==> src/rtl/fortune_spinner.sv <==
// Fortune spinner: a held button spins a 0..9 digit, which then decelerates and is
// latched with two category switches into a 6-bit pattern with a one-cycle valid strobe.
module fortune_spinner #(
    parameter int TICK_DIV     = 4,
    parameter int SETTLE_STEPS = 3
) (
    input  logic       clk,
    input  logic       reset,
    input  logic       btn,
    input  logic       sel_a,
    input  logic       sel_b,
    output logic [5:0] pattern,
    output logic       pattern_valid,
    output logic [3:0] digit_live,
    output logic       busy
);

    // The prescaler must reach 2*TICK_DIV-1 (settle rate); steps_left must hold SETTLE_STEPS.
    localparam int PRE_W  = (2 * TICK_DIV > 1) ? $clog2(2 * TICK_DIV) : 1;
    localparam int STEP_W = (SETTLE_STEPS > 0) ? $clog2(SETTLE_STEPS + 1) : 1;

    localparam logic [PRE_W-1:0]  SPIN_TC    = PRE_W'(TICK_DIV - 1);
    localparam logic [PRE_W-1:0]  SETTLE_TC  = PRE_W'(2 * TICK_DIV - 1);
    localparam logic [STEP_W-1:0] STEPS_INIT = STEP_W'(SETTLE_STEPS);
    localparam logic [STEP_W-1:0] STEP_ONE   = STEP_W'(1);
    localparam bit                NO_SETTLE  = (SETTLE_STEPS == 0);

    typedef enum logic [1:0] {
        ST_IDLE,
        ST_SPIN,
        ST_SETTLE,
        ST_CAPTURE
    } state_e;

    state_e            state_q, state_d;
    logic [PRE_W-1:0]  presc_q, presc_d;
    logic [STEP_W-1:0] steps_q, steps_d;
    logic [3:0]        digit_q, digit_d;
    logic [5:0]        pattern_q, pattern_d;
    logic              valid_q, valid_d;

    logic btn_meta_q;
    logic btn_s_q;
    logic btn_s_dly_q;
    logic btn_rise;

    function automatic logic [3:0] step_digit(input logic [3:0] d);
        return (d == 4'd9) ? 4'd0 : d + 4'd1;
    endfunction

    // NOTE: sequential state is updated with non-blocking assignments so every flop
    // samples the pre-edge value of its neighbours, independent of statement order.
    always_ff @(posedge clk or posedge reset) begin
        if (reset) begin
            btn_meta_q  <= 1'b0;
            btn_s_q     <= 1'b0;
            btn_s_dly_q <= 1'b0;
        end else begin
            btn_meta_q  <= btn;
            btn_s_q     <= btn_meta_q;
            btn_s_dly_q <= btn_s_q;
        end
    end

    assign btn_rise = btn_s_q & ~btn_s_dly_q;

    always_ff @(posedge clk or posedge reset) begin
        if (reset) begin
            state_q   <= ST_IDLE;
            presc_q   <= '0;
            steps_q   <= '0;
            digit_q   <= 4'd0;
            pattern_q <= 6'd0;
            valid_q   <= 1'b0;
        end else begin
            state_q   <= state_d;
            presc_q   <= presc_d;
            steps_q   <= steps_d;
            digit_q   <= digit_d;
            pattern_q <= pattern_d;
            valid_q   <= valid_d;
        end
    end

    // NOTE: every signal driven here gets a default first, so no path can infer a latch.
    always_comb begin
        state_d   = state_q;
        presc_d   = presc_q;
        steps_d   = steps_q;
        digit_d   = digit_q;
        pattern_d = pattern_q;
        valid_d   = 1'b0;

        unique case (state_q)
            ST_IDLE: begin
                // The digit is deliberately kept so a new spin resumes where the last stopped.
                if (btn_rise) begin
                    state_d = ST_SPIN;
                    presc_d = '0;
                end
            end

            ST_SPIN: begin
                if (presc_q == SPIN_TC) begin
                    presc_d = '0;
                    digit_d = step_digit(digit_q);
                end else begin
                    presc_d = presc_q + PRE_W'(1);
                end
                // Release overrides the prescaler but keeps a coincident terminal-count step.
                if (!btn_s_q) begin
                    presc_d = '0;
                    if (NO_SETTLE) begin
                        state_d = ST_CAPTURE;
                    end else begin
                        state_d = ST_SETTLE;
                        steps_d = STEPS_INIT;
                    end
                end
            end

            ST_SETTLE: begin
                if (presc_q == SETTLE_TC) begin
                    presc_d = '0;
                    digit_d = step_digit(digit_q);
                    steps_d = steps_q - STEP_ONE;
                    if (steps_q == STEP_ONE) begin
                        state_d = ST_CAPTURE;
                    end
                end else begin
                    presc_d = presc_q + PRE_W'(1);
                end
            end

            ST_CAPTURE: begin
                pattern_d = {sel_b, digit_q, sel_a};
                valid_d   = 1'b1;
                state_d   = ST_IDLE;
            end

            default: begin
                state_d = ST_IDLE;
            end
        endcase
    end

    assign pattern       = pattern_q;
    assign pattern_valid = valid_q;
    assign digit_live    = digit_q;
    assign busy          = (state_q != ST_IDLE);

    digit_range_a: assert property (@(posedge clk) disable iff (reset) (digit_q <= 4'd9));

endmodule

==> config.mk <==
export PLATFORM = ihp-sg13g2
export DESIGN_NAME = fortune_spinner
export DESIGN_NICKNAME = d
export VERILOG_FILES = /design/src/rtl/fortune_spinner.sv
export SDC_FILE = /design/constraint.sdc
export NUM_CORES = 1
export LEC_CHECK = 0
export BUFFER_PORTS_ARGS = -buffer_cell sg13g2_buf_4
export CORE_AREA = 18 18 81 84
export CTS_CLUSTER_DIAMETER = 120
export DETAILED_ROUTE_END_ITERATION = 10
export DIE_AREA = 0 0 99 102
export GPL_ROUTABILITY_DRIVEN = 0
export PLACE_DENSITY = 0.7
export SETUP_SLACK_MARGIN = 0.5
export SYNTH_ARGS = -nofsm -noshare
export SYNTH_HDL_FRONTEND = slang
export SYNTH_SLANG_ARGS = --single-unit
==> constraint.sdc <==
create_clock -name clk -period 1.1 [get_ports clk]
set_clock_uncertainty 0.15 [all_clocks]
set_input_delay 0 -clock clk [delete_from_list [all_inputs] [get_ports clk]]
set_output_delay 0 -clock clk [all_outputs]
set_load 0.03 [all_outputs]
==> results of run 1 <==
[power by group through the flow]
stage	combinational [uW]	clock [uW]	sequential (uW)
detailed placement	641	0	1400
global placement	629	0	1400
global route	1050	318	1430
CTS	895	276	1400
floorplan	373	0	1470
finish	970	270	1410
[worst max-delay path: stages, from the launching register on]
cell      delay, ps
dfrbpq_2        210
nand2b_1        120
mux2_2          180
or4_1           170
nand4_1          50
[how the worst max path moves through the flow]
stage               slack, ps       start       endpoint  cells after the start
floorplan                 140  state_q[1]  digit_live[1]                      5
global placement          140  state_q[0]     presc_q[1]                      5
detailed placement        120  state_q[0]  digit_live[3]                      4
CTS                       140  state_q[0]  digit_live[1]                      4
global route               50  state_q[0]  digit_live[3]                      4
finish                    110  state_q[0]  digit_live[3]                      4
[cell usage after synthesis, drive strengths merged]
master,count,share of area (%)
nand3b,1,0.73
a22oi,2,1.2
xor2,2,1.7
nor3,2,1.5
and2,1,0.52
xnor2,2,1.7
nor4,1,0.62
nand2b,4,2.1
mux2,7,7.4
dfrbpq,21,59
nand4,2,1.2
inv,11,3.4
nand2,6,2.9
or2,1,0.52
a221oi,3,2.5
or4,1,0.83
nor2,6,2.5
a21oi,3,1.6
o21ai,9,4.7
buf,3,2.3
nand3,3,1.6
[stage by stage]
| step | std cells | setup WS [ps] | power, uW | area (sq um) | hold WS (ps) |
|---|---|---|---|---|---|
| 2_1_floorplan | 91 | 139 | 1840 | 1780 | -118 |
| 5_1_grt | 149 | 49.1 | 2790 | 2540 | 26.7 |
| 6_report | 149 | 106 | 2650 | 2540 | 36.4 |
| 3_5_place_dp | 113 | 125 | 2040 | 2030 | -57.5 |
| 3_3_place_gp | 113 | 143 | 2030 | 2030 | -57.7 |
| 4_1_cts | 146 | 136 | 2570 | 2460 | -124 |
[kinds of logic after synthesis]
| kind of cell | Yosys count | synth area share [%] |
|---|---|---|
| AND/OR/NAND/NOR | 28 | 14.9 |
| flip-flops | 21 | 58.8 |
| AO/OA/AOI/OAI | 17 | 9.94 |
| buffers and inverters | 14 | 5.70 |
| multiplexers | 7 | 7.36 |
| XOR/XNOR | 4 | 3.32 |
[final cells by class]
class / instances / share of cell area (%)
Clock inverter: 3 / 0.643
Timing Repair Buffer: 53 / 28.0
Multi-Input combinational cell: 56 / 25.3
Clock buffer: 5 / 1.79
Inverter: 11 / 2.71
Sequential cell: 21 / 41.6
[per-layer routing]
layer	up-vias	track usage, %
Metal1	443	-
Metal4	0	0
Metal5	-	0
Metal3	14	7.51
Metal2	366	13.8
[state kept, by name, summed over array words and instances (netlist names)]
signal and cells:
pattern 6, digit_live 4, presc_q 3, state_q 2, steps_q 2, btn_meta_q 1
btn_s_dly_q 1, btn_s_q 1, pattern_valid 1
[cells in the final DEF, fill, tap and decap left out, drive strengths merged]
cell         synthesis  layout
buf                  3      54
xnor2                2       2
nand4                2       2
nor4                 1       1
a221oi               3       3
a22oi                2       2
xor2                 2       2
and2                 1       1
nor3                 2       2
mux2                 7       7
o21ai                9       9
dlygate4sd3          0       4
inv                 11      14
dfrbpq              21      21
nand2b               4       4
or4                  1       1
nand2                6       6
a21oi                3       3
or2                  1       1
nand3b               1       1
nor2                 6       6
nand3                3       3
[repair_timing]
action                                  4_1_cts  5_1_grt
endpoints found under the setup margin       30       30
gates resized for setup                      33        8
setup buffers                                22        2
pin swaps                                     2        5
hold endpoints to repair                      6        3
hold buffers                                  3        1
==> flow_summary.ini, run 1 <==
[status]
status = finished, final reports clean

[detailed_routing]
first_iter_violations = 76
routed_wl_microns = 3430
vias = 823
wl_per_cell_microns = 23.0
top_layer_used = Metal4
metal3WireLength_microns = 1260
vias_per_cell = 5.52
firstDrtPassIters = 4
dr_wl_metal4_microns = 63
metal2_length_microns = 2100
drc = 0
ant_nets = 0

[clocking]
clock_sinks = 21
clock_latency_ps = 200
cts_buffers = 5
h-tree-depth = 2
cts.clk_slew.worst_paths_ps = 70
root_buffer = buf_2
cts_tree = done
clk_path_buf_depth = 2

[global_route]
grt_antenna_before_repair = 0
grt_pass1_vias = 892
grt_usage_pct = 5.17
grt_max_degree = 9
overflow = 0
grt_first_pass_wirelength_microns = 5570

[die]
core_area_sq_um = 4010
fp.dieW_microns = 99
io_pins = 17
dieArea_sq_um = 10100
initial_utilization_pct = 43.7
die_y_microns = 102
core.rowCount = 17
nWellTaps = 0

[timing]
relSlewSlack_pct = 91.1
slew_violations = 0
timing.fmax_ghz = 1.01
setup_tns_ps = 0
rsz0062_at_grt = yes
worstMarginPinSlew_ps = 224
hold_violations = 0
drv_fanout = 0
period_needed_ps = 994
timing.final.crit_share_pct = 90.4
setup_viol = 0

[synthesis]
ys_seq_area_share_pct = 58.8
synth.distinct_cells = 26
syn_nets = 96
yosysWarnings = 1
syn_inst = 91
netlist_area_sq_um = 1750
syn_area_per_cell_sq_um = 19.2
ys_ff_latch = 21

[worst_setup_path]
path_max_fanout = 5
critical_path_class = register to register
start_kind = register
cp.required_ps = 1030
regToRegEndpoint = digit_live[3]
end_kind = register
worstPathArrival_ps = 920
rrSetupSlack_ps = 110
worstRegToRegCells = 4
regToRegStartpoint = state_q[0]

[power_and_ir_drop]
p_per_area_nw_per_um2 = 1040
peakVddDrop_mv = 6.91
p_sw_uw = 711
seqPwrFrac_pct = 53.2
p_comb_share_pct = 36.6
p_clk_share_pct = 10.2
p_leak_uw = 0.111
p_int_uw = 1940
switching_share_pct = 26.9

[cells_and_area]
nets = 153
area_growth_pct = 45.1
final_util_pct = 63.3
diodes = 0
num-fill-cells = 211
seq_area_sq_um = 1060
drive_gt1_share_pct = 39.6
multiInputGateArea_sq_um = 642

[placement]
io_buffers = 16
dp_hpwl_microns = 2030

[job]
drv_cap = 0

[min_path]
hold_path_class = primary input to asynchronous set/reset pin
(Power assumes the default switching activity.)
==> run 2: changes to the inputs <==
--- a/config.mk
+++ b/config.mk
@@ -6,10 +6,10 @@
 export NUM_CORES = 1
 export LEC_CHECK = 0
 export BUFFER_PORTS_ARGS = -buffer_cell sg13g2_buf_4
-export CORE_AREA = 18 18 81 84
+export CORE_AREA = 20 20 83 86
 export CTS_CLUSTER_DIAMETER = 120
 export DETAILED_ROUTE_END_ITERATION = 10
-export DIE_AREA = 0 0 99 102
+export DIE_AREA = 0 0 103 106
 export GPL_ROUTABILITY_DRIVEN = 0
 export PLACE_DENSITY = 0.7
 export SETUP_SLACK_MARGIN = 0.5
==> constraint.sdc (replaced) <==
create_clock -name clk -period 0.98 [get_ports clk]
set_clock_uncertainty 0.15 [all_clocks]
set_input_delay 0 -clock clk [delete_from_list [all_inputs] [get_ports clk]]
set_output_delay 0 -clock clk [all_outputs]
set_load 0.03 [all_outputs]
==> run 2 against run 1 <==
  * The run now ends with hold timing, setup timing unresolved
  * First-iteration DRC count grew 1.3%
  * Final cell count shrank 2.7%
  * Die area grew 8.1%
  * Highest routed layer unchanged
  * Combinational power grew 8%
  * Non-clock buffer count shrank 4
==> flow_summary.ini, run 2 (synthesis results as in run 1) <==
[timing]
hold_violations = 7
slew_violations = 0
relSlewSlack_pct = 92.6
worstMarginPinSlew_ps = 186
period_needed_ps = 1020
setup_viol = 4
setup_ws_ps = -40.5
drv_fanout = 0
timing.final.crit_share_pct = 104
rsz0062_at_grt = yes
holdWs_ps = -156
timing.fmax_ghz = 0.980

[worst_setup_path]
cp_num_buf_inv = 0
slowest_stage = dfrbpq_2
path_cells = nand2b_1 -> mux2_2 -> o21ai_1 -> nand4_1
end_kind = register
start_kind = register
critPathMaxStageDelay_ps = 210
regToRegEndpoint = digit_live[3]
cp.depth = 4
cp.required_ps = 880
rrSetupSlack_ps = -40
endpoint = digit_live[3]
regToRegStartpoint = state_q[0]
path_max_fanout = 5
critical_path_class = register to register
worstPathArrival_ps = 930
worstRegToRegCells = 4
cpLargestDelayFamily = simple AND/OR/NAND/NOR gates
startpoint = state_q[0]

[detailed_routing]
routed_wl_microns = 3210
wl_per_cell_microns = 22.1
ant_nets = 0
drc = 0
vias_per_cell = 5.57
firstDrtPassIters = 4
vias = 808
first_iter_violations = 77

[power_and_ir_drop]
p_leak_uw = 0.100
p_per_area_nw_per_um2 = 1190
peakVddDrop_mv = 9.95

[placement]
place_inst = 120
pre_cts_ws_ps = -58.3
dp_hpwl_microns = 2240
io_buffers = 16

[status]
failed_checks = hold timing, setup timing
status = finished with violations

[clocking]
cts_tree = done
cts.clk_slew.worst_paths_ps = 70
clk_path_buf_depth = 2
cts_buffers = 5
h-tree-depth = 2
root_buffer = buf_2
clock_latency_ps = 190
clock_sinks = 21

[min_path]
hold_path_class = primary input to register

[cells_and_area]
multiInputGateArea_sq_um = 640
largest_reg_flops = 6
fin_cells = 145
nets = 149
seq_area_sq_um = 1060
diodes = 0
most-common-layout-cells = buf_1 (20), dfrbpq_2 (17), buf_2 (15)
area_growth_pct = 40.8
num-fill-cells = 198
drive_gt1_share_pct = 42.1
final_common_cell = buf_1

[die]
io_pins = 17
initial_utilization_pct = 46.4
dieArea_sq_um = 10900
nWellTaps = 0
core_area_sq_um = 3770
core.rowCount = 16
die_y_microns = 106
fp.dieW_microns = 103

[global_route]
overflow = 0
grt_first_pass_wirelength_microns = 5200
grt_pass1_vias = 796
grt_max_degree = 9
grt_usage_pct = 4.56
grt_antenna_before_repair = 0

[job]
drv_cap = 0
[run 2: where the power goes]
part           internal, uW  switching [uW]
Combinational           572             477
Clock                   111             187
Sequential             1470             115
[run 2: worst min path at each step]
| stage | cells after the start | slack [ps] | from | end |
|---|---|---|---|---|
| 3_5_place_dp | 1 | -60 | btn | btn_meta_q |
| 3_3_place_gp | 1 | -60 | btn | btn_meta_q |
| 4_1_cts | 1 | -280 | btn | btn_meta_q |
| 6_report | 2 | -160 | sel_b | pattern[5] |
| 5_1_grt | 2 | -190 | sel_b | pattern[5] |
| 2_1_floorplan | 0 | -120 | btn | btn_meta_q |
[run 2: repair_timing]
action / 4_1_cts / 5_1_grt
hold endpoints to repair: 8 / 8
resized for setup: 27 / 10
setup endpoints to repair: 31 / 31
setup buffers: 14 / 2
pin swaps: 3 / 3
[run 2: area by class of cell]
cell class / instances / share of cell area [%]
sequential: 21 / 43.0
multi-input combinational: 56 / 26.0
timing repair buffer: 49 / 25.6
inverter: 11 / 2.94
clock buffer: 5 / 1.84
clock inverter: 3 / 0.662
[run 2: metal layers]
layer | vias to the layer above | part of all wire (%) | wire length, microns | GRT usage, %
Metal3 | 20 | 41 | 1310 | 6.75
Metal5 | - | 0 | 0 | 0
Metal1 | 435 | - | - | -
Metal4 | 0 | 3.3 | 105 | 0
Metal2 | 353 | 56 | 1800 | 12.3
[run 2: metrics by stage]
| stage | cell area, sq um | setup TNS [ps] | power [uW] | utilization (%) |
|---|---|---|---|---|
| 2_1_floorplan | 1790 | 0 | 2070 | - |
| 3_3_place_gp | 2110 | 0 | 2340 | 55.8 |
| 3_5_place_dp | 2110 | -132 | 2360 | 55.8 |
| 4_1_cts | 2400 | -27.8 | 2870 | 63.5 |
| 5_1_grt | 2470 | -518 | 3080 | 65.3 |
| 6_report | 2470 | -77.2 | 2930 | 65.3 |
==> run 3: changes to the inputs <==
--- a/config.mk
+++ b/config.mk
@@ -5,13 +5,14 @@
 export SDC_FILE = /design/constraint.sdc
 export NUM_CORES = 1
 export LEC_CHECK = 0
+export ABC_AREA = 1
 export BUFFER_PORTS_ARGS = -buffer_cell sg13g2_buf_4
 export CORE_AREA = 20 20 83 86
 export CTS_CLUSTER_DIAMETER = 120
 export DETAILED_ROUTE_END_ITERATION = 10
 export DIE_AREA = 0 0 103 106
 export GPL_ROUTABILITY_DRIVEN = 0
-export PLACE_DENSITY = 0.7
+export PLACE_DENSITY = 0.71
 export SETUP_SLACK_MARGIN = 0.5
 export SYNTH_ARGS = -nofsm -noshare
 export SYNTH_HDL_FRONTEND = slang
==> run 3 against run 2 <==
  * The run still ends with hold timing, setup timing unresolved
  * Synthesized area grew 1.6%
  * Non-clock buffer count grew 4
  * Critical endpoint is now digit_live[2]
  * Global-route usage shrank 0.11 points
  * Synthesized cell count grew 20%
  * Largest cell class unchanged
  * Setup slack is essentially flat
  * Sequential power grew 20%
  * Core utilization grew 3.9 points
  * Highest routed layer unchanged
  * Final cell count grew 17%
==> flow_summary.ini, run 3 <==
[status]
status = finished with violations
failed_checks = hold timing, setup timing

[timing]
drv_fanout = 0
hold_violations = 5
rsz0062_at_grt = yes
timing.final.crit_share_pct = 104
relSlewSlack_pct = 91.0
timing.fmax_ghz = 0.980
worstMarginPinSlew_ps = 226
setup_viol = 7
setup_ws_ps = -40.7
holdWs_ps = -155
period_needed_ps = 1020
setup_tns_ps = -164
slew_violations = 0

[power_and_ir_drop]
p_clk_share_pct = 7.1
seqPwrFrac_pct = 45.5
p_comb_share_pct = 47.4
p_sw_uw = 1340
peakVddDrop_mv = 9.90
p_leak_uw = 0.0982
switching_share_pct = 32.1
p_int_uw = 2840
p_per_area_nw_per_um2 = 1600

[synthesis]
synth_top_area_share_pct = 57.9
syn_area_per_cell_sq_um = 16.3
netlist_area_sq_um = 1780
synth-compound-area-share_pct = 5.10
synthSimpleGateAreaFrac_pct = 26.8
yosys.area.top_type = dfrbpq_1
synth_xor_area_share_pct = 2.45
syn_inst = 109
synth_mux_area_share_pct = 4.08
synth.most_common_cell = nand2_1
synth_comb_area_leader = simple AND/OR/NAND/NOR gates
ys_ff_latch = 21
synth_commonest_cells = nand2_1 (34), dfrbpq_1 (21), inv_1 (12), nand3_1 (7)
ys_seq_area_share_pct = 57.9
yosysWarnings = 1
yosys-top-cells-area = dfrbpq_1 (58%), nand2_1 (14%), mux2_1 (4.1%)
synthFlopType = dfrbpq_1
syn_nets = 114
synth.distinct_cells = 14

[cells_and_area]
drive_gt1_share_pct = 40.0
fin_cells = 170
final_common_cell = buf_1
nets = 174
largest_reg_flops = 6
area_growth_pct = 46.9
diodes = 0
most-common-layout-cells = buf_1 (30), nand2_1 (24), dfrbpq_2 (16)

[detailed_routing]
wl_per_cell_microns = 21.1
metal3WireLength_microns = 1380
vias = 946
firstDrtPassIters = 4
ant_nets = 0
first_iter_violations = 90
routed_wl_microns = 3580
metal2_length_microns = 2030
drc = 0
dr_wl_metal4_microns = 180
vias_per_cell = 5.56

[clocking]
clk_path_buf_depth = 2
cts_tree = done
cts.clk_slew.worst_paths_ps = 60
cts_buffers = 5
clock_latency_ps = 190
clock_sinks = 21
h-tree-depth = 2
root_buffer = buf_2

[die]
core_area_sq_um = 3770
fp.dieW_microns = 103
dieArea_sq_um = 10900
nWellTaps = 0
io_pins = 17
core.rowCount = 16
initial_utilization_pct = 47.1
die_y_microns = 106

[global_route]
grt_antenna_before_repair = 0
overflow = 0
grt_pass1_vias = 862
grt_first_pass_wirelength_microns = 5200
grt_usage_pct = 4.45
grt_max_degree = 9

[min_path]
hold_path_class = primary input to register

[worst_setup_path]
path_max_fanout = 4
cp.required_ps = 920
end_kind = register
critical_path_class = register to register
rrSetupSlack_ps = -40
start_kind = register
worstPathArrival_ps = 960

[job]
drv_cap = 0

[placement]
place_inst = 131
dp_hpwl_microns = 2210
io_buffers = 16
==> run 3: cell count changes after synthesis, moves of 3 or more <==
cell	before	now
nand2_1	4	34
nand3_1	3	7
nor2b_1	0	4
o21ai_1	9	5
a221oi_1	3	0
==> run 3: layer usage <==
layer | GRT usage, % | share of wire, %
Metal5 | 0 | 0
Metal4 | 0 | 5.0
Metal3 | 6.19 | 38
Metal2 | 12.6 | 57
==> run 3: what timing repair did <==
action	CTS	global route
pin swaps	10	11
setup buffers	16	14
endpoints found under the hold margin	6	6
gates resized for setup	17	25
endpoints found under the setup margin	31	31
==> run 3: area by class of cell <==
class,instances,area (sq um)
flip-flops and latches,21,1060
clock inverters,3,16.3
clock buffers,5,45.4
repair buffers,53,671
fillers,166,1160
multi-input cells,76,740
inverters,12,81.6
==> run 3: metrics by stage <==
| stage | setup WS (ps) | cell area (sq um) | util (%) | power [uW] |
|---|---|---|---|---|
| floorplan | 91.5 | 1810 | - | 2720 |
| global placement | 39.9 | 2090 | 55.4 | 3170 |
| detailed placement | 19.9 | 2090 | 55.4 | 3200 |
| CTS | 17.6 | 2360 | 62.5 | 3750 |
| global route | -115 | 2610 | 69.2 | 4400 |
| finish | -40.7 | 2610 | 69.2 | 4180 |
==> run 3: logic make-up (layout without fill, tap and decap cells) <==
family / after synthesis / after routing
mux: 4 / 4
xor+xnor: 3 / 3
compound gates: 10 / 10
simple gates: 59 / 59
flops: 21 / 21
buf+inv: 12 / 73
==> run 3: critical path, stage by stage, from the launching register on <==
cell      delay (ps)
dfrbpq_1         190
inv_1             60
nand3_1          100
nand2b_1          90
nand3_1          180
nand2_1           80
nand2_1           60
==> run 3: power groups by stage <==
stage          Combinational, uW  Clock, uW  Sequential (uW)
4_1_cts                     1550        303             1900
3_3_place_gp                1290          0             1880
3_5_place_dp                1310          0             1890
2_1_floorplan                708          0             2010
5_1_grt                     2140        339             1930
6_report                    1980        297             1900
==> run 3: final timing paths <==
check                           start       endpoint  cells past startpoint
hold / removal                  sel_a     pattern[0]                      2
setup / recovery           presc_q[2]  digit_live[2]                      6
max in group asynchronous       reset    btn_s_dly_q                      3
setup reg to reg           presc_q[2]  digit_live[2]                      6
min in group asynchronous       reset  digit_live[2]                      2
hold reg to reg            btn_meta_q        btn_s_q                      0
